This design was run with modified .lib files in place of the original ASAP7 PDK's. Gate delays, capacitances and power were changed (see the excerpt below), so these are not the results of the original ASAP7. The PDK's .lef, .gds and wire RC files are unchanged.

$ cat src/rtl/ext_tuner_ctrl.sv
// ext_tuner_ctrl: sequencer for an external automatic antenna tuner.
// Issues the tuner start/key signal after a host request, follows the
// tuner's status line (synchronised and debounced on a slow tick), retries
// when the tuner does not answer, reports an outcome code and blocks
// transmit once the sequence has finished until the host drops its request.
module ext_tuner_ctrl #(
    parameter int TICK_DIV   = 48000,
    parameter int DELAY_T    = 100,
    parameter int PULSE_T    = 500,
    parameter int ACK_T      = 1000,
    parameter int TUNE_T     = 9000,
    parameter int GAP_T      = 200,
    parameter int RETRIES    = 2,
    parameter int DEB_T      = 3,
    parameter int STATUS_POL = 1,
    parameter int LEVEL_MODE = 0
) (
    input  logic       clk,
    input  logic       rst_n,
    input  logic       auto_tune,
    input  logic       atu_status,
    input  logic       mox_in,
    output logic       atu_start,
    output logic       mox_out,
    output logic       busy,
    output logic [1:0] result,
    output logic [2:0] attempt
);

    localparam int             PW        = 17;
    localparam logic [PW-1:0]  PRE_LD    = PW'(TICK_DIV - 1);
    localparam logic [15:0]    DELAY_LD  = 16'(DELAY_T - 1);
    localparam logic [15:0]    PULSE_LD  = 16'(PULSE_T - 1);
    localparam logic [15:0]    ACK_LD    = 16'(ACK_T - 1);
    localparam logic [15:0]    TUNE_LD   = 16'(TUNE_T - 1);
    localparam logic [15:0]    GAP_LD    = 16'(GAP_T - 1);
    localparam logic [3:0]     DEB_LD    = 4'(DEB_T - 1);
    localparam logic [3:0]     RETRY_MAX = 4'(RETRIES);
    localparam logic           POL       = (STATUS_POL != 0);
    localparam logic           LVL       = (LEVEL_MODE != 0);

    localparam logic [1:0] RES_NONE    = 2'b00;
    localparam logic [1:0] RES_OK      = 2'b01;
    localparam logic [1:0] RES_NOACK   = 2'b10;
    localparam logic [1:0] RES_TIMEOUT = 2'b11;

    typedef enum logic [2:0] {
        S_IDLE,
        S_DELAY,
        S_START,
        S_WAIT_ACK,
        S_TUNING,
        S_GAP,
        S_DONE,
        S_FAIL
    } state_t;

    // ------------------------------------------------------------------
    // Prescaler
    // ------------------------------------------------------------------
    logic [PW-1:0] pre_q, pre_d;
    logic          tick;

    // Tick fires while the counter sits at zero, so the first tick lands on
    // the first cycle after reset release.
    always_comb begin
        tick  = (pre_q == '0);
        pre_d = tick ? PRE_LD : (pre_q - PW'(1));
    end

    // Prescaler register.
    always_ff @(posedge clk or negedge rst_n) begin
        if (!rst_n) pre_q <= '0;
        else        pre_q <= pre_d;
    end

    // ------------------------------------------------------------------
    // Status synchroniser and debounce
    // ------------------------------------------------------------------
    logic [1:0] sync_q, sync_d;
    logic       act;
    logic [3:0] deb_cnt_q, deb_cnt_d;
    logic       st_q, st_d;

    // Two-flop shift of the raw asynchronous line; act is "tuner is tuning".
    always_comb begin
        sync_d = {sync_q[0], atu_status};
        act    = (sync_q[1] == POL);
    end

    // Synchroniser register.
    always_ff @(posedge clk or negedge rst_n) begin
        if (!rst_n) sync_q <= '0;
        else        sync_q <= sync_d;
    end

    // Accept a new status level only after DEB_T consecutive tick samples of it.
    always_comb begin
        deb_cnt_d = deb_cnt_q;
        st_d      = st_q;
        if (tick) begin
            if (act == st_q) begin
                deb_cnt_d = '0;
            end else if (deb_cnt_q == DEB_LD) begin
                st_d      = act;
                deb_cnt_d = '0;
            end else begin
                deb_cnt_d = deb_cnt_q + 4'd1;
            end
        end
    end

    // Debounce registers.
    always_ff @(posedge clk or negedge rst_n) begin
        if (!rst_n) begin
            deb_cnt_q <= '0;
            st_q      <= 1'b0;
        end else begin
            deb_cnt_q <= deb_cnt_d;
            st_q      <= st_d;
        end
    end

    // ------------------------------------------------------------------
    // Sequencer
    // ------------------------------------------------------------------
    state_t      state_q, state_d;
    logic [15:0] timer_q, timer_d, timer_dec;
    logic [3:0]  att_q, att_d;
    logic        start_q, start_d;
    logic        busy_q, busy_d;
    logic        inhibit_q, inhibit_d;
    logic [1:0]  result_q, result_d;

    // Next-state logic; a dropped request overrides everything, on any cycle.
    always_comb begin
        state_d   = state_q;
        timer_d   = timer_q;
        att_d     = att_q;
        start_d   = start_q;
        result_d  = result_q;
        timer_dec = timer_q - 16'd1;

        if (!auto_tune) begin
            state_d = S_IDLE;
            start_d = 1'b0;
        end else if (tick) begin
            case (state_q)
                S_IDLE: begin
                    state_d  = S_DELAY;
                    timer_d  = DELAY_LD;
                    result_d = RES_NONE;
                    att_d    = '0;
                end
                S_DELAY: begin
                    if (timer_q == '0) begin
                        state_d = S_START;
                        timer_d = PULSE_LD;
                        att_d   = att_q + 4'd1;
                        start_d = 1'b1;
                    end else begin
                        timer_d = timer_dec;
                    end
                end
                S_START: begin
                    if (LVL) begin
                        // Level mode keeps start asserted into the ack wait.
                        state_d = S_WAIT_ACK;
                        timer_d = ACK_LD;
                    end else if (timer_q == '0) begin
                        state_d = S_WAIT_ACK;
                        timer_d = ACK_LD;
                        start_d = 1'b0;
                    end else begin
                        timer_d = timer_dec;
                    end
                end
                S_WAIT_ACK: begin
                    // An accepted status on the timeout tick still counts as ack.
                    if (st_q) begin
                        state_d = S_TUNING;
                        timer_d = TUNE_LD;
                        start_d = 1'b0;
                    end else if (timer_q == '0) begin
                        start_d = 1'b0;
                        if (att_q <= RETRY_MAX) begin
                            state_d = S_GAP;
                            timer_d = GAP_LD;
                        end else begin
                            state_d  = S_FAIL;
                            result_d = RES_NOACK;
                        end
                    end else begin
                        timer_d = timer_dec;
                    end
                end
                S_GAP: begin
                    if (timer_q == '0) begin
                        state_d = S_START;
                        timer_d = PULSE_LD;
                        att_d   = att_q + 4'd1;
                        start_d = 1'b1;
                    end else begin
                        timer_d = timer_dec;
                    end
                end
                S_TUNING: begin
                    // Status released on the timeout tick is still a success.
                    if (!st_q) begin
                        state_d  = S_DONE;
                        result_d = RES_OK;
                    end else if (timer_q == '0) begin
                        state_d  = S_FAIL;
                        result_d = RES_TIMEOUT;
                    end else begin
                        timer_d = timer_dec;
                    end
                end
                default: begin
                    // DONE and FAIL wait for the host to drop the request.
                end
            endcase
        end

        busy_d    = !(state_d inside {S_IDLE, S_DONE, S_FAIL});
        inhibit_d = (state_d inside {S_DONE, S_FAIL});
    end

    // Sequencer state and registered outputs.
    always_ff @(posedge clk or negedge rst_n) begin
        if (!rst_n) begin
            state_q   <= S_IDLE;
            timer_q   <= '0;
            att_q     <= '0;
            start_q   <= 1'b0;
            busy_q    <= 1'b0;
            inhibit_q <= 1'b0;
            result_q  <= RES_NONE;
        end else begin
            state_q   <= state_d;
            timer_q   <= timer_d;
            att_q     <= att_d;
            start_q   <= start_d;
            busy_q    <= busy_d;
            inhibit_q <= inhibit_d;
            result_q  <= result_d;
        end
    end

    assign atu_start = start_q;
    assign busy      = busy_q;
    assign result    = result_q;
    // Up to RETRIES+1 = 8 attempts fit the internal count; the port saturates.
    assign attempt   = att_q[3] ? 3'd7 : att_q[2:0];
    assign mox_out   = mox_in & ~inhibit_q;

endmodule

$ cat config.mk
export PLATFORM = asap7
export DESIGN_NAME = ext_tuner_ctrl
export DESIGN_NICKNAME = d
export VERILOG_FILES = /design/src/rtl/ext_tuner_ctrl.sv
export SDC_FILE = /design/constraint.sdc
export NUM_CORES = 1
export LEC_CHECK = 0
export BC_NLDM_LIB_FILES = /design/modified/asap7sc7p5t_AO_RVT_FF_nldm_211120.lib /design/modified/asap7sc7p5t_INVBUF_RVT_FF_nldm_220122.lib /design/modified/asap7sc7p5t_OA_RVT_FF_nldm_211120.lib /design/modified/asap7sc7p5t_SIMPLE_RVT_FF_nldm_211120.lib /design/modified/asap7sc7p5t_SEQ_RVT_FF_nldm_220123.lib
export BUFFER_PORTS_ARGS = -buffer_cell BUFx3_ASAP7_75t_R
export CAP_MARGIN = 20
export CORE_MARGIN = 0.5
export CORE_UTILIZATION = 60
export CORNER = BC
export DETAILED_ROUTE_END_ITERATION = 12
export GPL_TIMING_DRIVEN = 0
export PLACE_DENSITY = 0.8
export SYNTH_ARGS = -nofsm -noshare
export SYNTH_HDL_FRONTEND = slang
export SYNTH_SLANG_ARGS = --single-unit
$ cat constraint.sdc
# times in ps, capacitances in fF
create_clock -name clk -period 370 [get_ports clk]
set_input_delay 74 -clock clk [delete_from_list [all_inputs] [get_ports clk]]
set_output_delay 74 -clock clk [all_outputs]
set_load 1 [all_outputs]
$ cat asap7_excerpts/config.mk
# Excerpt of asap7/config.mk
# The design's config.mk overrides what is set with ?=.
export DONT_USE_CELLS          = *x1p*_ASAP7* *xp*_ASAP7*
export DONT_USE_CELLS          += SDF* ICG*
export MIN_ROUTING_LAYER       ?= M2
export MIN_CLK_ROUTING_LAYER   ?= M4
export MAX_ROUTING_LAYER       ?= M7
$ cat asap7_excerpts/tech.lef
# Excerpt of asap7/lef/asap7_tech_1x_201209.lef
LAYER M2
  TYPE ROUTING ;
  DIRECTION HORIZONTAL ;
  WIDTH 0.018 ;
  PITCH 0.045 0.036 ;
END M2
LAYER M3
  TYPE ROUTING ;
  DIRECTION VERTICAL ;
  PITCH 0.036 ;
  WIDTH 0.018 ;
END M3
LAYER M4
  TYPE ROUTING ;
  DIRECTION HORIZONTAL ;
  PITCH 0.048 ;
  WIDTH 0.024 ;
END M4
LAYER M5
  TYPE ROUTING ;
  DIRECTION VERTICAL ;
  PITCH 0.048 ;
  WIDTH 0.024 ;
END M5
LAYER M6
  TYPE ROUTING ;
  DIRECTION HORIZONTAL ;
  PITCH 0.064 ;
  WIDTH 0.032 ;
END M6
LAYER M7
  TYPE ROUTING ;
  DIRECTION VERTICAL ;
  PITCH 0.064 ;
  WIDTH 0.032 ;
  TYPE ROUTING ;
  DIRECTION VERTICAL ;
END M7
# Excerpt of asap7/lef/asap7sc7p5t_28_R_1x_220121a.lef
SITE asap7sc7p5t
  CLASS CORE ;
  SIZE 0.054 BY 0.270 ;
END asap7sc7p5t
$ cat asap7_excerpts/setRC.tcl
# Excerpt of asap7/setRC.tcl
# kohm/um and fF/um, for estimates until the routed wires are extracted.
set_layer_rc -layer M2 -resistance 4.62311E-02 -capacitance 1.84542E-01
set_layer_rc -layer M3 -resistance 3.63251E-02 -capacitance 1.53955E-01
set_layer_rc -layer M4 -resistance 2.03083E-02 -capacitance 1.89434E-01
set_layer_rc -layer M5 -resistance 1.93005E-02 -capacitance 1.71593E-01
set_layer_rc -layer M6 -resistance 1.18619E-02 -capacitance 1.76146E-01
set_layer_rc -layer M7 -resistance 1.25311E-02 -capacitance 1.47030E-01
set_wire_rc -signal -resistance 3.23151E-02 -capacitance 1.73323E-01
set_wire_rc -clock -resistance 5.13971E-02 -capacitance 1.44549E-01
$ cat asap7_excerpts/modified/cells.lib
/* modified .lib: these are not the original PDK's values */
/* An excerpt, not the whole library; the values are the modified ones that the flow read. Cells:
   for some kinds of gate, the type with the most instances after synthesis of the first run. It
   also covers part of the worst setup path after layout of the first run. Some of that path's arcs
   have their delay table, with only the index points near the path's slews and loads. Of an arc's
   conditions, only those that set its delay on the path are kept. The other tables are samples, cut
   to their first index points. Units and nominal conditions, the same in each file, are given once.
   Everything else is left out. */
/* /design/modified/asap7sc7p5t_AO_RVT_FF_nldm_211120.lib (modified) */
library (asap7sc7p5t_AO_RVT_FF_nldm_211120) {
  delay_model : table_lookup;
  capacitive_load_unit (1,ff);
  leakage_power_unit : "1pW";
  time_unit : "1ps";
  voltage_unit : "1V";
  input_threshold_pct_fall : 50;
  input_threshold_pct_rise : 50;
  nom_voltage : 0.77;
  output_threshold_pct_fall : 50;
  output_threshold_pct_rise : 50;
  slew_lower_threshold_pct_fall : 10;
  slew_lower_threshold_pct_rise : 10;
  slew_upper_threshold_pct_fall : 90;
  slew_upper_threshold_pct_rise : 90;
  lu_table_template (delay_template_7x7_x1) {
    variable_1 : input_net_transition;
    variable_2 : total_output_net_capacitance;
  }
  power_lut_template (power_template_7x7_x1) {
    variable_1 : input_transition_time;
    variable_2 : total_output_net_capacitance;
  }
  cell (AO21x1_ASAP7_75t_R) {
    area : 0.08748;
    leakage_power () {
      value : 110.72;
    }
    pin (Y) {
      direction : output;
      function : "(A1 * A2) + (B)";
      internal_power () {
        related_pin : "B";
        when : "(!A1 * !A2)";
        rise_power (power_template_7x7_x1) {
          index_1 ("5, 10, 20");
          index_2 ("0.72, 1.44");
          values ( \
            "0.16816, 0.176071", \
            "0.160086, 0.166595", \
            "0.155358, 0.161259" \
          );
        }
      }
    }
    pin (A1) {
      direction : input;
      capacitance : 0.644808;
      rise_capacitance : 0.644808;
      fall_capacitance : 0.636061;
    }
    pin (A2) {
      direction : input;
      capacitance : 0.65954;
      rise_capacitance : 0.65954;
      fall_capacitance : 0.659361;
    }
    pin (B) {
      direction : input;
      capacitance : 0.659842;
      rise_capacitance : 0.651891;
      fall_capacitance : 0.659842;
    }
  }
  cell (AOI21x1_ASAP7_75t_R) {
    area : 0.11664;
    pin (Y) {
      direction : output;
      function : "(!A1 * !B) + (!A2 * !B)";
      timing () {
        related_pin : "A1";
        timing_sense : negative_unate;
        timing_type : combinational;
        cell_rise (delay_template_7x7_x1) {
          index_1 ("10, 20, 40");
          index_2 ("0.36, 0.72");
          values ( \
            "7.39193, 8.62454", \
            "8.76834, 10.1876", \
            "10.7978, 12.5657" \
          );
        }
      }
    }
    pin (A1) {
      direction : input;
      capacitance : 1.28938;
      rise_capacitance : 1.27221;
      fall_capacitance : 1.28938;
    }
    pin (A2) {
      direction : input;
      capacitance : 1.13336;
      rise_capacitance : 1.13239;
      fall_capacitance : 1.13336;
    }
    pin (B) {
      direction : input;
      capacitance : 1.29128;
      rise_capacitance : 1.29128;
      fall_capacitance : 1.2887;
    }
  }
}
/* /design/modified/asap7sc7p5t_INVBUF_RVT_FF_nldm_220122.lib (modified) */
library (asap7sc7p5t_INVBUF_RVT_FF_nldm_211120) {
  lu_table_template (delay_template_7x7_x1) {
    variable_1 : input_net_transition;
    variable_2 : total_output_net_capacitance;
  }
  cell (BUFx2_ASAP7_75t_R) {
    area : 0.0729;
    leakage_power () {
      value : 153.082;
    }
    pin (Y) {
      direction : output;
      function : "A";
    }
    pin (A) {
      direction : input;
      capacitance : 0.582812;
      rise_capacitance : 0.582812;
      fall_capacitance : 0.582473;
    }
  }
  cell (BUFx3_ASAP7_75t_R) {
    area : 0.08748;
    pin (Y) {
      direction : output;
      function : "A";
      timing () {
        related_pin : "A";
        timing_sense : positive_unate;
        timing_type : combinational;
        cell_fall (delay_template_7x7_x1) {
          index_1 ("20, 40");
          index_2 ("11.52, 23.04");
          values ( \
            "34.3311, 46.3201", \
            "40.8351, 52.881" \
          );
        }
      }
    }
    pin (A) {
      direction : input;
      capacitance : 0.700448;
      rise_capacitance : 0.7003;
      fall_capacitance : 0.700448;
    }
  }
  cell (INVx1_ASAP7_75t_R) {
    area : 0.04374;
    leakage_power () {
      value : 34.247;
    }
    pin (Y) {
      direction : output;
      function : "!A";
      timing () {
        related_pin : "A";
        timing_sense : negative_unate;
        timing_type : combinational;
        cell_rise (delay_template_7x7_x1) {
          index_1 ("5, 10, 20");
          index_2 ("0.72, 1.44, 2.88");
          values ( \
            "6.22915, 8.5977, 13.2357", \
            "8.00181, 10.6146, 15.2317", \
            "10.5105, 13.9811, 19.4499" \
          );
        }
      }
    }
    pin (A) {
      direction : input;
      capacitance : 0.772599;
      rise_capacitance : 0.772556;
      fall_capacitance : 0.772599;
    }
  }
}
/* /design/modified/asap7sc7p5t_OA_RVT_FF_nldm_211120.lib (modified) */
library (asap7sc7p5t_OA_RVT_FF_nldm_211120) {
  lu_table_template (delay_template_7x7_x1) {
    variable_1 : input_net_transition;
    variable_2 : total_output_net_capacitance;
  }
  cell (OA211x2_ASAP7_75t_R) {
    area : 0.11664;
    pin (Y) {
      direction : output;
      function : "(A1 * B * C) + (A2 * B * C)";
      timing () {
        related_pin : "B";
        timing_sense : positive_unate;
        timing_type : combinational;
        when : "(A1 * A2 * C)";
        cell_fall (delay_template_7x7_x1) {
          index_1 ("10, 20, 40");
          index_2 ("1.44, 2.88, 5.76, 11.52");
          values ( \
            "34.4862, 38.1382, 43.9594, 53.6947", \
            "38.4584, 42.1156, 47.9391, 57.7423", \
            "47.2977, 50.9139, 56.7304, 66.4705" \
          );
        }
      }
    }
    pin (A1) {
      direction : input;
      capacitance : 0.643988;
      rise_capacitance : 0.6386;
      fall_capacitance : 0.643988;
    }
    pin (A2) {
      direction : input;
      capacitance : 0.678799;
      rise_capacitance : 0.67838;
      fall_capacitance : 0.678799;
    }
    pin (B) {
      direction : input;
      capacitance : 0.52005;
      rise_capacitance : 0.52005;
      fall_capacitance : 0.512046;
    }
    pin (C) {
      direction : input;
      capacitance : 0.532241;
      rise_capacitance : 0.532241;
      fall_capacitance : 0.522579;
    }
  }
  cell (OA21x2_ASAP7_75t_R) {
    area : 0.10206;
    leakage_power () {
      value : 101.818;
    }
    pin (Y) {
      direction : output;
      function : "(A1 * B) + (A2 * B)";
    }
    pin (A1) {
      direction : input;
      capacitance : 0.735845;
      rise_capacitance : 0.726043;
      fall_capacitance : 0.735845;
    }
    pin (A2) {
      direction : input;
      capacitance : 0.771703;
      rise_capacitance : 0.771703;
      fall_capacitance : 0.771621;
    }
    pin (B) {
      direction : input;
      capacitance : 0.757222;
      rise_capacitance : 0.757222;
      fall_capacitance : 0.74881;
    }
  }
}
/* /design/modified/asap7sc7p5t_SIMPLE_RVT_FF_nldm_211120.lib (modified) */
library (asap7sc7p5t_SIMPLE_RVT_FF_nldm_250407) {
  lu_table_template (delay_template_7x7) {
    variable_1 : input_net_transition;
    variable_2 : total_output_net_capacitance;
  }
  power_lut_template (power_template_7x7) {
    variable_1 : input_transition_time;
    variable_2 : total_output_net_capacitance;
  }
  cell (AND3x1_ASAP7_75t_R) {
    area : 0.08748;
    cell_leakage_power : 83.827;
    leakage_power () {
      value : 83.827;
    }
    pin (Y) {
      direction : output;
      function : "(A * B * C)";
      timing () {
        related_pin : "A";
        timing_sense : positive_unate;
        timing_type : combinational;
        cell_rise (delay_template_7x7) {
          index_1 ("5, 10");
          index_2 ("0.72, 1.44, 2.88");
          values ( \
            "11.3844, 13.2347, 16.3941", \
            "12.292, 14.132, 17.2865" \
          );
        }
      }
      internal_power () {
        related_pin : "C";
        rise_power (power_template_7x7) {
          index_1 ("5, 10");
          index_2 ("0.72, 1.44");
          values ( \
            "0.427307, 0.438912", \
            "0.414707, 0.426187" \
          );
        }
      }
    }
    pin (A) {
      direction : input;
      capacitance : 0.56839;
      rise_capacitance : 0.567607;
      fall_capacitance : 0.56839;
    }
    pin (B) {
      direction : input;
      capacitance : 0.532829;
      rise_capacitance : 0.532829;
      fall_capacitance : 0.52311;
    }
    pin (C) {
      direction : input;
      capacitance : 0.561513;
      rise_capacitance : 0.561513;
      fall_capacitance : 0.551126;
    }
  }
  cell (NAND2x1_ASAP7_75t_R) {
    area : 0.08748;
    cell_leakage_power : 67.9112;
    leakage_power () {
      value : 67.9112;
    }
    pin (Y) {
      direction : output;
      function : "(!A) + (!B)";
      timing () {
        related_pin : "A";
        timing_sense : negative_unate;
        timing_type : combinational;
        cell_rise (delay_template_7x7) {
          index_1 ("5, 10");
          index_2 ("0.72, 1.44, 2.88");
          values ( \
            "7.91004, 9.95234, 13.9223", \
            "9.58186, 11.6364, 15.6333" \
          );
        }
      }
    }
    pin (A) {
      direction : input;
      capacitance : 1.06819;
      rise_capacitance : 1.06819;
      fall_capacitance : 1.03486;
    }
    pin (B) {
      direction : input;
      capacitance : 1.06974;
      rise_capacitance : 1.06815;
      fall_capacitance : 1.06974;
    }
  }
  cell (NOR2x1_ASAP7_75t_R) {
    area : 0.08748;
    cell_leakage_power : 44.038;
    leakage_power () {
      value : 44.038;
    }
    pin (Y) {
      direction : output;
      function : "(!A * !B)";
    }
    pin (A) {
      direction : input;
      capacitance : 1.06765;
      rise_capacitance : 1.0317;
      fall_capacitance : 1.06765;
    }
    pin (B) {
      direction : input;
      capacitance : 1.08211;
      rise_capacitance : 1.08211;
      fall_capacitance : 1.08019;
    }
  }
  cell (NOR2x2_ASAP7_75t_R) {
    area : 0.1458;
    pin (Y) {
      direction : output;
      function : "(!A * !B)";
      timing () {
        related_pin : "B";
        timing_sense : negative_unate;
        timing_type : combinational;
        cell_fall (delay_template_7x7) {
          index_1 ("40, 80");
          index_2 ("1.44, 2.88, 5.76, 11.52");
          values ( \
            "14.2836, 18.6056, 25.5688, 36.479", \
            "18.1894, 23.8671, 33.0492, 47.4447" \
          );
        }
      }
    }
    pin (A) {
      direction : input;
      capacitance : 2.06614;
      rise_capacitance : 1.998;
      fall_capacitance : 2.06614;
    }
    pin (B) {
      direction : input;
      capacitance : 2.18205;
      rise_capacitance : 2.18205;
      fall_capacitance : 2.17791;
    }
  }
  cell (OR3x1_ASAP7_75t_R) {
    area : 0.08748;
    cell_leakage_power : 72.8067;
    leakage_power () {
      value : 72.8067;
    }
    pin (Y) {
      direction : output;
      function : "(A) + (B) + (C)";
    }
    pin (A) {
      direction : input;
      capacitance : 0.614473;
      rise_capacitance : 0.614473;
      fall_capacitance : 0.613319;
    }
    pin (B) {
      direction : input;
      capacitance : 0.576396;
      rise_capacitance : 0.565372;
      fall_capacitance : 0.576396;
    }
    pin (C) {
      direction : input;
      capacitance : 0.607492;
      rise_capacitance : 0.595173;
      fall_capacitance : 0.607492;
    }
  }
  cell (OR5x1_ASAP7_75t_R) {
    area : 0.11664;
    pin (Y) {
      direction : output;
      function : "(A) + (B) + (C) + (D) + (E)";
      timing () {
        related_pin : "E";
        timing_sense : positive_unate;
        timing_type : combinational;
        cell_fall (delay_template_7x7) {
          index_1 ("10, 20");
          index_2 ("1.44, 2.88");
          values ( \
            "42.9684, 49.2151", \
            "44.7313, 50.9692" \
          );
        }
      }
    }
    pin (A) {
      direction : input;
      capacitance : 0.5333;
      rise_capacitance : 0.5333;
      fall_capacitance : 0.53151;
    }
    pin (B) {
      direction : input;
      capacitance : 0.491129;
      rise_capacitance : 0.480419;
      fall_capacitance : 0.491129;
    }
    pin (C) {
      direction : input;
      capacitance : 0.489246;
      rise_capacitance : 0.478015;
      fall_capacitance : 0.489246;
    }
    pin (D) {
      direction : input;
      capacitance : 0.489627;
      rise_capacitance : 0.477525;
      fall_capacitance : 0.489627;
    }
    pin (E) {
      direction : input;
      capacitance : 0.52795;
      rise_capacitance : 0.515077;
      fall_capacitance : 0.52795;
    }
  }
  cell (TIEHIx1_ASAP7_75t_R) {
    area : 0.04374;
    cell_leakage_power : 0.821604;
    leakage_power () {
      value : 0.821604;
    }
    pin (H) {
      direction : output;
      function : "1";
    }
  }
  cell (XNOR2x2_ASAP7_75t_R) {
    area : 0.16038;
    cell_leakage_power : 251.615;
    leakage_power () {
      value : 251.615;
    }
    pin (Y) {
      direction : output;
      function : "(A * B) + (!A * !B)";
      timing () {
        related_pin : "A";
        timing_sense : non_unate;
        timing_type : combinational;
        cell_rise (delay_template_7x7) {
          index_1 ("5, 10, 20");
          index_2 ("1.44, 2.88, 5.76");
          values ( \
            "27.3706, 30.3636, 35.737", \
            "28.8957, 31.8958, 37.2639", \
            "31.565, 34.5613, 39.9432" \
          );
        }
      }
    }
    pin (A) {
      direction : input;
      capacitance : 1.16882;
      rise_capacitance : 1.1619;
      fall_capacitance : 1.16882;
    }
    pin (B) {
      direction : input;
      capacitance : 1.09549;
      rise_capacitance : 1.09549;
      fall_capacitance : 0.991674;
    }
  }
}
/* /design/modified/asap7sc7p5t_SEQ_RVT_FF_nldm_220123.lib (modified) */
library (asap7sc7p5t_SEQ_RVT_FF_nldm_220123) {
  lu_table_template (delay_template_7x7) {
    variable_1 : input_net_transition;
    variable_2 : total_output_net_capacitance;
  }
  power_lut_template (passive_power_template_7x1) {
    variable_1 : input_transition_time;
  }
  cell (DFFASRHQNx1_ASAP7_75t_R) {
    area : 0.37908;
    leakage_power () {
      value : 165.884;
    }
    pin (QN) {
      direction : output;
      function : "IQN";
      timing () {
        related_pin : "CLK";
        timing_sense : non_unate;
        timing_type : rising_edge;
        cell_fall (delay_template_7x7) {
          index_1 ("20, 40, 80");
          index_2 ("5.76, 11.52, 23.04");
          values ( \
            "46.1548, 57.9595, 79.0142", \
            "49.3053, 61.1172, 82.1978", \
            "53.4909, 65.3155, 86.4082" \
          );
        }
      }
    }
    pin (CLK) {
      direction : input;
      capacitance : 0.639003;
      rise_capacitance : 0.639003;
      fall_capacitance : 0.638757;
      internal_power () {
        when : "(!D * !RESETN * !SETN * !QN)";
        rise_power (passive_power_template_7x1) {
          index_1 ("5, 10");
          values ( \
            "0.27429, 0.270321" \
          );
        }
      }
    }
    pin (D) {
      direction : input;
      capacitance : 0.791755;
      rise_capacitance : 0.791755;
      fall_capacitance : 0.788049;
    }
    pin (RESETN) {
      direction : input;
      capacitance : 1.01969;
      rise_capacitance : 1.01969;
      fall_capacitance : 1.01638;
    }
    pin (SETN) {
      direction : input;
      capacitance : 1.47886;
      rise_capacitance : 1.47588;
      fall_capacitance : 1.47886;
    }
    ff (IQN,IQNN) {
      clear : "!SETN";
      clocked_on : "CLK";
      next_state : "!D";
      preset : "!RESETN";
    }
  }
}
(results with the modified .lib)
After elaboration in Yosys (flattened, before gate mapping):

Cells that the tools add are included.

* memories: 0
* bits in writable memories: 0
* memory bits (read-only): 0
* bits of input ports: 5
* bits in latches: 0
* flip-flop bits (word level): 52
* output and inout bits: 8
* logic and storage cells: 91

* magnitude comparators: 1
* $mul: 0
* eq/ne operators: 20
* muxes and demuxes: 36
* $add $sub $neg: 4
* bitwise operators: 3
* reduce and logical (&&, ||, !) cells: 16
* shifts and indexed selects: 0
* div/mod/pow operators: 0

Operators with widths (count)
* two-way mux 16 bit: 7
* one-hot mux 16 bit (5 select lines): 1
* two-way mux 3 bit: 9
* logical NOT 17 bit: 1
* two-way mux 17 bit: 1
* subtractor 17 x 1 -> 17 bit (second input constant): 1
* logical NOT 16 bit: 1
* subtractor 16 x 1 -> 16 bit (second input constant): 1
* one-hot mux 3 bit (5 select lines): 1
* equality test 3 bit (second input constant): 4
* two-way mux 2 bit: 6
* two-way mux 4 bit: 3
* != test 2 bit (second input constant): 5
* adder 4 x 1 -> 4 bit (second input constant): 2
* one-hot mux 4 bit (2 select lines): 1
* AND reduction 7 bit: 1
* equality test 3 x 2 -> 1 bit (second input constant): 2
* logical NOT 3 bit: 2
* one-hot mux 2 bit (3 select lines): 1
* AND reduction 3 bit: 2
* AND reduction 6 bit: 1
* nonzero test 3 bit: 2
* two-way mux 1 bit: 5
* nonzero test 5 bit: 1
* other kinds (16): 19

Longest topological paths before layout:

Gate-level depths: netlist of the first run.

* depth after elaboration: 10
* depth in mapped cells: 9
* mapped depth without buffers: 7

Least setup slack after synthesis of the first run:

No wires, ideal clock.

* path type: register to register
* from: register att_q[3]
* to: register timer_q[6]
* period minus slack after synthesis: 281.2 ps
* setup slack: 88.8 ps
* cell stages (with the launch flop): 9
* data arrival time: 269.8 ps
* buffers on the path: 1
* required time: 358.7 ps
* setup time: 11.3 ps
* path through: DFFASRHQNx1 > OA211x2 > OR5x1 > AOI211x1 > NOR2x2 > OA211x2 > BUFx3 > AOI21x1 > AO21x1

* word-level cells in the longest chain between the ends: 3

RTL lines
* start: declaration: line 129 `logic [3:0] att_q, att_d;`
* start signal: assignment: line 242 `att_q <= att_d;`
* less-or-equal comparator 4 x 2 -> 1 bit: line 186 `if (att_q <= RETRY_MAX) begin`
* != test 4 bit (no source line)
* AND reduction 6 bit (no source line)
* end signal: assignment: line 241 `timer_q <= timer_d;`
* end: declaration: line 128 `logic [15:0] timer_q, timer_d, timer_dec;`

Every way passes these cells.
A chain may end at the register's enable or synchronous reset.

Final worst setup path of the first run:

Same ends and word-level chain as after synthesis.

Cells and area after synthesis of the first run, for the excerpt's cell types:

Cells by type
* DFFASRHQNx1: count 52, area of all instances 19.712 µm²
* AO21x1: count 33, area of all instances 2.887 µm²
* INVx1: count 30, area of all instances 1.312 µm²
* AND3x1: count 29, area of all instances 2.537 µm²
* NAND2x1: count 18, area of all instances 1.575 µm²
* AOI21x1: count 16, area of all instances 1.866 µm²
* OA21x2: count 16, area of all instances 1.633 µm²
* NOR2x1: count 15, area of all instances 1.312 µm²
* BUFx2: count 14, area of all instances 1.021 µm²
* XNOR2x2: count 13, area of all instances 2.085 µm²
* OA211x2: count 8, area of all instances 0.933 µm²
* OR3x1: count 6, area of all instances 0.525 µm²
* NOR2x2: count 1, area of all instances 0.146 µm²
* OR5x1: count 1, area of all instances 0.117 µm²
* BUFx3: count 1, area of all instances 0.087 µm²
* TIEHIx1: count 1, area of all instances 0.044 µm²
* other types (13): count 74, area of all instances 8.121 µm²
* total: count 328, area of all instances 45.912 µm²

Slew, load and delay along the final worst setup path of the first run:

Extracted parasitics: loads include the wires, and delays are computed at the effective capacitance, not at the whole load.

* path type: register to register
* launch clock arrival: 63.1 ps

Arc by arc
* DFFASRHQNx1: timing arc CLK->QN, transitions rise->fall, wire delay to the input 0.0 ps, input slew 57.1 ps, fanout 6, load capacitance 5.80 fF, arc delay 50.8 ps
* OA211x2: timing arc B->Y, transitions fall->fall, wire delay to the input 0.9 ps, input slew 32.1 ps, fanout 2, load capacitance 2.31 fF, arc delay 45.9 ps
* OR5x1: timing arc E->Y, transitions fall->fall, wire delay to the input 0.2 ps, input slew 17.2 ps, fanout 1, load capacitance 1.45 fF, arc delay 44.2 ps
* AOI211x1: timing arc A2->Y, transitions fall->rise, wire delay to the input 0.2 ps, input slew 19.6 ps, fanout 2, load capacitance 4.09 fF, arc delay 26.7 ps
* NOR2x2: timing arc B->Y, transitions rise->fall, wire delay to the input 0.2 ps, input slew 46.1 ps, fanout 4, load capacitance 3.23 fF, arc delay 20.2 ps
* OA211x2: timing arc B->Y, transitions fall->fall, wire delay to the input 0.1 ps, input slew 23.8 ps, fanout 4, load capacitance 6.11 fF, arc delay 49.4 ps
* BUFx3: timing arc A->Y, transitions fall->fall, wire delay to the input 1.8 ps, input slew 30.7 ps, fanout 10, load capacitance 12.00 fF, arc delay 37.4 ps
* AOI21x1: timing arc A1->Y, transitions fall->rise, wire delay to the input 0.8 ps, input slew 32.9 ps, fanout 1, load capacitance 0.70 fF, arc delay 11.6 ps
* AO21x1: timing arc B->Y, transitions rise->rise, wire delay to the input 0.1 ps, input slew 13.9 ps, fanout 1, load capacitance 0.96 fF, arc delay 14.3 ps

* data arrival time: 367.9 ps
* required time: 419.6 ps
* setup slack: 51.8 ps

(results with the modified .lib)
==> metrics.cfg, run 1 <==
[clock_network]
clock_sinks = 52
cts_tree = done
cts-resized-gates = 0
postCtsSetupRepairBufs = 0
h-tree-depth = 2
postCtsHoldBufs = 0
clock_latency_ps = 64
clock_path_buffers = 2
root_buffer = BUFx2
clkSlewWorstSetupHoldPaths_ps = 57
cts_inserted_buffers = 5

[yosys]
ys_seq_area_share_pct = 42.9
synth-main-ff-cell = DFFASRHQNx1
avgSynthCellArea_um2 = 0.140
syn_area_um2 = 45.9
synth_warnings = 1
synth_area_leader_cell = DFFASRHQNx1
ys_top_cells_by_area = DFFASRHQNx1, AO21x1, AND3x1, AND4x1, XNOR2x2
synthArstFlopShare_pct = 100
synthCells = 328
netlist.area_leader.share_pct = 42.9
ys_types = 29
synth_seq_cells = 52

[global_routing]
grt_usage_pct = 10.4
grt_pass1_vias = 2857
grt.overflow.total = 0
grt_max_degree = 53
grt_pass1_wl_um = 1300

[routing]
vias = 3289
m2Wirelength_um = 282
vias_per_cell = 7.12
ant_nets = 0
routed_wl_um = 783
route.m4.wl_um = 73
drc = 0
drtIter0Drc = 57
wl_m3_um = 410
avgRoutedWirePerCell_um = 1.69
firstDrtPassIters = 4

[timing]
relSlewSlack_pct = 42.3
hold_slack_ps = 9.30
fmax_ghz = 3.14
setup_viol = 0
fin_ws_ps = 51.8
period_share_pct = 86.0
final.setup_skew_ps = 7.41
worstMarginPinSlew_ps = 185
min_period_ps = 318
setup_tns_ps = 0
rsz0062_at_grt = false
drv_slew = 0
finalHoldViolCount = 0

[place]
dp_cells = 454
dp_worst_setup_slack_ps = 69.1
gp_congestion = 0.578
dp_hpwl_um = 573
port_buffers = 11

[setup_path]
crit_slowest_cell = DFFASRHQNx1
endpoint_kind = register
r2r_slack_ps = 52
cp_slowest_stage_delay_ps = 51
r2r_end = timer_q[6]$_DFFE_PN0P_
cpLargestDelayFamily = compound AO/OA/AOI/OAI gates
worst_setup_path_start_kind = register
path_cells = OA211x2 -> OR5x1 -> AOI211x1 -> NOR2x2 -> OA211x2 -> BUFx3 -> AOI21x1 -> AO21x1
cp_max_fo = 10
crit_top_cell = OA211x2
worst-setup-path-type = register to register
required_ps = 420
reg2regPathDepth = 8
rr_startpoint = att_q[3]$_DFFE_PN0P_
critical_path_arrival_ps = 368
path_buf_inv = 1
crit_cells = 8

[worst_hold_path]
holdCritStartpoint = atu_status
min_to = sync_q[0]$_DFF_PN0_
whs_path_depth = 1
timing.hold.worst.class = input pin to register

[floorplanning]
fp.dieH_um = 9.75
rows = 32
core_um2 = 75.1
dieArea_um2 = 95.0
initial_utilization_pct = 61.1
ios = 13
die_x_um = 9.75

[outcome]
status = finished clean

[pwr]
ir_drop_mv = 2.79
leakage_nw = 33.7
powerDensity_mw_per_mm2 = 5330

[finish]
mostFrequentLayoutCells = DFFASRHQNx1, TIEHIx1, AO21x1
fin_cells = 462
drive_above_1_share_pct = 25.4
area_growth_pct = 13.5
antennaDiodeCount = 0
nNetsFinal = 402
n_fill_cell = 387

[job]
drv_cap = 0

==> cell usage after synthesis (2+ instances only) <==
cell type	count
AO21x1	33
OR4x1	3
NAND2x1	18
AOI21x1	16
BUFx2	14
OR3x1	6
DFFASRHQNx1	52
NOR2x1	15
AND5x1	4
INVx1	30
XNOR2x2	13
OA21x2	16
AOI211x1	2
AND4x1	21
AO32x1	3
AND2x2	22
OR2x2	3
OA211x2	8
OAI21x1	10
AND3x1	29
OA31x2	2
==> state kept, by name, summed over array words and instances, names as in the netlist <==
name / cells
att_q: 4
atu_start: 1
busy: 1
deb_cnt_q: 4
inhibit_q: 1
pre_q: 17
result: 2
st_q: 1
state_q: 3
sync_q: 2
timer_q: 16
==> final cells by class <==
class	instances	area, µm²	area share [%]
Buffer	16	1.37	2.63
Tap cell	64	1.87	3.58
Inverter	30	1.31	2.52
Multi-Input combinational cell	229	23.5	45.0
Timing Repair Buffer	11	0.962	1.85
Sequential cell	52	19.7	37.8
Tie cell	52	2.27	4.36
Clock buffer	6	0.510	0.979
Clock inverter	2	0.642	1.23
==> through the flow <==
step	total power, mW	area (µm²)	util, %
2_1_floorplan	0.138	48.1	-
3_3_place_gp	0.147	51.0	67.9
3_5_place_dp	0.147	51.0	67.9
4_1_cts	0.279	52.1	69.4
5_1_grt	0.287	52.1	69.4
6_report	0.278	52.1	69.4
==> power breakdown <==
group          switching (mW)  internal (mW)
sequential            0.00270          0.119
combinational          0.0156        0.00761
clock                  0.0875         0.0458
==> worst max-delay path by stage <==
stage,startpoint,endpoint,slack [ps]
detailed placement,att_q[3]$_DFFE_PN0P_,timer_q[6]$_DFFE_PN0P_,69
CTS,att_q[3]$_DFFE_PN0P_,timer_q[6]$_DFFE_PN0P_,57
floorplan,att_q[3]$_DFFE_PN0P_,timer_q[6]$_DFFE_PN0P_,89
global route,att_q[3]$_DFFE_PN0P_,timer_q[6]$_DFFE_PN0P_,49
finish,att_q[3]$_DFFE_PN0P_,timer_q[6]$_DFFE_PN0P_,52
global placement,att_q[3]$_DFFE_PN0P_,timer_q[6]$_DFFE_PN0P_,68
==> per-layer routing <==
metal | track usage [%] | share of wire, % | up-vias
M3 | 21.3 | 52 | 211
M5 | 2.51 | 2.0 | 0
M4 | 1.90 | 9.3 | 19
M7 | 0 | 0 | -
M6 | 0 | 0 | 0
M1 | - | - | 1231
M2 | 25.0 | 36 | 1828
==> cells by family after synthesis <==
group / after synthesis / synth area share (%)
and+or+nand+nor: 124 / 25.0
AOI/OAI and AO/OA: 91 / 21.2
buffers and inverters: 46 / 5.84
xor gates and xnor gates: 14 / 4.89
other: 1 / 0.0953
DFF: 52 / 42.9
Power figures use the tool's default switching activity.
==> run 2: changes to the inputs <==
Settings changed: GPL_TIMING_DRIVEN 0 to not set.
(results with the modified .lib)
==> metrics.cfg, run 2 (synthesized netlist as in run 1, its figures left out) <==
[floorplanning]
fp.dieH_um = 9.75  ; unchanged
ios = 13  ; unchanged
core_um2 = 75.1  ; unchanged
die_x_um = 9.75  ; unchanged
initial_utilization_pct = 61.1  ; unchanged
dieArea_um2 = 95.0  ; unchanged
rows = 32  ; unchanged

[worst_hold_path]
timing.hold.worst.class = input pin to register

[outcome]
status = finished clean

[setup_path]
worst-setup-path-type = register to register
endpoint_kind = register
worst_setup_path_start_kind = register
required_ps = 419  ; about the same
critical_path_arrival_ps = 380  ; +13 ps
cp_max_fo = 22  ; +12

[finish]
drive_above_1_share_pct = 22.9  ; -2.5 points
fin_util_pct = 67.7  ; -1.7 points
mostFrequentLayoutCells = DFFASRHQNx1, TIEHIx1, AO21x1
fin_cells = 449  ; -2.8%
area_growth_pct = 10.7
nNetsFinal = 389  ; -3.2%
final_area_um2 = 50.8  ; -2.5%
top_regs = pre_q (17), timer_q (16)
antennaDiodeCount = 0  ; unchanged
largest_reg_flops = 17  ; unchanged
largest-register = pre_q

[timing]
fin_ws_ps = 38.8  ; -13.0 ps
period_share_pct = 89.5  ; +3.5 points
worstMarginPinSlew_ps = 179  ; -5.73 ps
rsz0062_at_grt = false
setup_tns_ps = 0  ; unchanged
setup_viol = 0  ; unchanged
relSlewSlack_pct = 44.1  ; +1.8 points
finalHoldViolCount = 0  ; unchanged
min_period_ps = 331  ; +13.0 ps
drv_slew = 0  ; unchanged
final.setup_skew_ps = 9.63  ; +2.21 ps
hold_slack_ps = 12.5  ; +3.22 ps
fmax_ghz = 3.02  ; -3.9%

[place]
dp_cells = 441  ; -2.9%
gp_congestion = 0.584  ; +1.0%
dp_hpwl_um = 554  ; -3.4%
dpl_cell_area_um2 = 49.9  ; -2.2%
dp_worst_setup_slack_ps = 54.0  ; -15.1 ps
port_buffers = 12  ; +1

[global_routing]
grt_max_degree = 53  ; unchanged
grt_pass1_wl_um = 1280  ; -1.5%
grt_usage_pct = 10.1  ; -0.23 points
grt.overflow.total = 0  ; unchanged
grt_pass1_vias = 2890  ; +1.2%

[clock_network]
clock_sinks = 52  ; unchanged
cts_inserted_buffers = 5  ; unchanged
root_buffer = BUFx2
clkSlewWorstSetupHoldPaths_ps = 54  ; -3 ps
cts_tree = done
clock_path_buffers = 2  ; unchanged
postCtsHoldBufs = 0  ; unchanged
postCtsSetupRepairBufs = 0  ; unchanged
cts-resized-gates = 0  ; unchanged
clock_latency_ps = 62  ; about the same
h-tree-depth = 2  ; unchanged

[pwr]
ir_drop_mv = 2.76  ; -1.2%
leakage_nw = 31.9  ; -5.3%
powerDensity_mw_per_mm2 = 5990  ; +12%
power_mw = 0.304  ; +9.6%

[job]
drv_cap = 0  ; unchanged

[routing]
routed_wl_um = 762  ; -2.7%
firstDrtPassIters = 4  ; unchanged
drc = 0  ; unchanged
ant_nets = 0  ; unchanged
vias_per_cell = 6.98  ; -2.0%
vias = 3133  ; -4.7%
drtIter0Drc = 53  ; -7.0%
avgRoutedWirePerCell_um = 1.70  ; +0.14%

-- run 2: layer usage --
metal,vias up,wire length [µm],track usage [%]
M6,0,0,0
M1,1205,-,-
M5,0,12,2.07
M7,-,0,0
M3,187,401,21.4
M2,1724,268,23.9
M4,17,80,2.03
-- run 2: critical path, stage by stage (launching register included) --
cell         delay [ps]
DFFASRHQNx1          50
OA211x2              45
OR5x1                43
AOI211x1             24
NOR2x2               19
OA211x2              77
NAND2x1              27
OA21x2               24
-- run 2: layout make-up --
class                      instances  area (µm²)
sequential                        52        19.7
inverter                          30        1.31
timing repair buffer              14        1.22
fill                             395        24.3
tie                               52        2.27
multi-input combinational        229        23.5
tap                               64        1.87
clock buffer                       8       0.977
-- run 2: worst paths after layout --
| path | from | end | slack [ps] | cells past startpoint |
|---|---|---|---|---|
| max | att_q[3]$_DFFE_PN0P_ | timer_q[5]$_DFFE_PN0P_ | 39 | 7 |
| min | atu_status | sync_q[0]$_DFF_PN0_ | 13 | 1 |
| max reg2reg | att_q[3]$_DFFE_PN0P_ | timer_q[5]$_DFFE_PN0P_ | 39 | 7 |
| min reg2reg | sync_q[0]$_DFF_PN0_ | sync_q[1]$_DFF_PN0_ | 28 | 1 |
| max in group asynchronous | rst_n | timer_q[6]$_DFFE_PN0P_ | 279 | 1 |
| min in group asynchronous | rst_n | deb_cnt_q[3]$_DFFE_PN0P_ | 55 | 1 |
-- run 2: power breakdown --
group          internal (mW)  leakage [nW]  switching [mW]  total (mW)
Sequential             0.118          5.03         0.00273       0.121
Combinational        0.00771          25.5          0.0157      0.0234
Clock                 0.0793          1.42          0.0806       0.160
==> run 3: changes to the inputs <==
Settings changed: BUFFER_PORTS_ARGS -buffer_cell BUFx3_ASAP7_75t_R to not set, DONT_BUFFER_PORTS set to 1, PLACE_DENSITY 0.8 to 0.78.
Clock period 370 ps to 420 ps, I/O delays scaled along.
(results with the modified .lib)
==> metrics.cfg, run 3 (synthesized netlist as in run 1, its figures left out) <==
[finish]
drive_above_1_share_pct = 20.2  ; -2.7 points
final_area_um2 = 50.0  ; -1.6%
fin_util_pct = 66.6  ; -1.1 points
largest-register = pre_q
largest_reg_flops = 17  ; unchanged
antennaDiodeCount = 0  ; unchanged
nNetsFinal = 376  ; -3.3%
area_growth_pct = 8.99
n_fill_cell = 376  ; -4.8%
top_regs = pre_q (17), timer_q (16)
mostFrequentLayoutCells = DFFASRHQNx1, TIEHIx1, AO21x1

[routing]
vias_per_cell = 7.22  ; +3.5%
m2Wirelength_um = 274  ; +2.2%
ant_nets = 0  ; unchanged
avgRoutedWirePerCell_um = 1.73  ; +2.2%
wl_m3_um = 398  ; -0.75%
firstDrtPassIters = 3  ; -1
route.m4.wl_um = 69  ; -14%
drtIter0Drc = 45  ; -15%
vias = 3148  ; +0.48%
routed_wl_um = 756  ; -0.79%
drc = 0  ; unchanged

[global_routing]
grt_pass1_vias = 2713  ; -6.1%
grt.overflow.total = 0  ; unchanged
grt_max_degree = 53  ; unchanged
grt_usage_pct = 9.73  ; -0.42 points
grt_pass1_wl_um = 1230  ; -3.8%

[pwr]
pwr-share-comb_pct = 4.6  ; -3.1 points
seqPwrFrac_pct = 35.7  ; -4.1 points
switchingPower_mw = 0.0857  ; -13%
clkPwrFrac_pct = 59.7  ; +7.2 points
leakage_nw = 30.5  ; -4.5%
ir_drop_mv = 2.41  ; -13%
powerDensity_mw_per_mm2 = 5970  ; -0.35%
swShare_pct = 28.7  ; -3.8 points
intPower_mw = 0.213  ; +3.6%

[place]
dp_hpwl_um = 538  ; -3.0%
dpl_cell_area_um2 = 48.6  ; -2.5%
port_buffers = 0  ; -12
gp_congestion = 0.576  ; -1.4%

[clock_network]
cts_inserted_buffers = 5  ; unchanged
root_buffer = BUFx2
postCtsSetupRepairBufs = 0  ; unchanged
h-tree-depth = 2  ; unchanged
cts_tree = done
postCtsHoldBufs = 0  ; unchanged
clock_sinks = 52  ; unchanged
clock_path_buffers = 2  ; unchanged
cts-resized-gates = 0  ; unchanged
clkSlewWorstSetupHoldPaths_ps = 53  ; about the same
clock_latency_ps = 63  ; about the same

[timing]
relSlewSlack_pct = 63.3  ; +19 points
setup_tns_ps = 0  ; unchanged
worstMarginPinSlew_ps = 117  ; -61.5 ps
rsz0062_at_grt = false
final.setup_skew_ps = 8.83  ; -0.796 ps
min_period_ps = 351  ; +19.4 ps
finalHoldViolCount = 0  ; unchanged
drv_slew = 0  ; unchanged
period_share_pct = 83.5  ; -6.0 points
fmax_ghz = 2.85  ; -5.5%
setup_viol = 0  ; unchanged

[setup_path]
worst-setup-path-type = register to register
required_ps = 470  ; +51 ps
reg2regPathDepth = 7  ; unchanged
worst_setup_path_start_kind = register
endpoint_kind = register
r2r_end = timer_q[5]$_DFFE_PN0P_
critical_path_arrival_ps = 401  ; +20 ps
cp_max_fo = 22  ; unchanged
r2r_slack_ps = 69  ; +31 ps
rr_startpoint = state_q[2]$_DFF_PN0_

[floorplanning]
fp.dieH_um = 9.75  ; unchanged
initial_utilization_pct = 61.1  ; unchanged
die_x_um = 9.75  ; unchanged
core_um2 = 75.1  ; unchanged
dieArea_um2 = 95.0  ; unchanged
ios = 13  ; unchanged
rows = 32  ; unchanged

[outcome]
status = finished clean

[worst_hold_path]
timing.hold.worst.class = input pin to async pin

[job]
drv_cap = 0  ; unchanged

## run 3: worst max path at each step
stage,from,endpoint,slack [ps],depth (start not counted)
2_1_floorplan,att_q[3]$_DFFE_PN0P_,timer_q[6]$_DFFE_PN0P_,139,8
3_3_place_gp,state_q[2]$_DFF_PN0_,timer_q[1]$_DFFE_PN0P_,88,7
6_report,state_q[2]$_DFF_PN0_,timer_q[5]$_DFFE_PN0P_,69,7
3_5_place_dp,state_q[2]$_DFF_PN0_,timer_q[1]$_DFFE_PN0P_,83,7
5_1_grt,state_q[2]$_DFF_PN0_,timer_q[5]$_DFFE_PN0P_,62,7
4_1_cts,state_q[2]$_DFF_PN0_,timer_q[5]$_DFFE_PN0P_,77,7
## run 3: area by class of cell
class	count	area, µm²	share of cell area (%)
clock buffer	8	1.33	2.65
inverter	30	1.31	2.62
multi-input combinational	229	23.5	46.9
sequential	52	19.7	39.4
tap	64	1.87	3.73
tie	52	2.27	4.55
timing repair buffer	1	0.0729	0.146
## run 3: power groups by stage
stage / Clock [mW] / Combinational [mW] / Sequential [mW]
after global placement: 0 / 0.0129 / 0.109
after detailed placement: 0 / 0.0129 / 0.109
after CTS: 0.180 / 0.0130 / 0.107
after global routing: 0.184 / 0.0147 / 0.107
final: 0.178 / 0.0138 / 0.107
after floorplan: 0 / 0.0130 / 0.109
## run 3: through the flow
step / worst slack, ps / cells / hold slack (ps) / total power, mW
4_1_cts: 76.9 / 435 / 2.37 / 0.299
3_3_place_gp: 87.9 / 427 / 26.8 / 0.122
6_report: 69.4 / 436 / 4.73 / 0.299
2_1_floorplan: 139 / 379 / 26.4 / 0.122
3_5_place_dp: 82.8 / 427 / 27.4 / 0.122
5_1_grt: 62.4 / 436 / 0.225 / 0.305
## run 3: worst max-delay path, stage by stage, from the launching register on
cell	delay, ps
DFFASRHQNx1	62
INVx1	47
OR5x1	49
AOI211x1	24
NOR2x2	19
OA211x2	75
NAND2x1	27
OA21x2	24
## run 3: layer usage
| layer | GRT usage [%] | share of wire [%] | vias up |
|---|---|---|---|
| M2 | 23.4 | 36 | 1733 |
| M3 | 19.9 | 53 | 215 |
| M6 | 0 | 0 | 0 |
| M1 | - | - | 1179 |
| M5 | 2.11 | 1.9 | 0 |
| M7 | 0 | 0 | - |
| M4 | 1.99 | 9.1 | 21 |
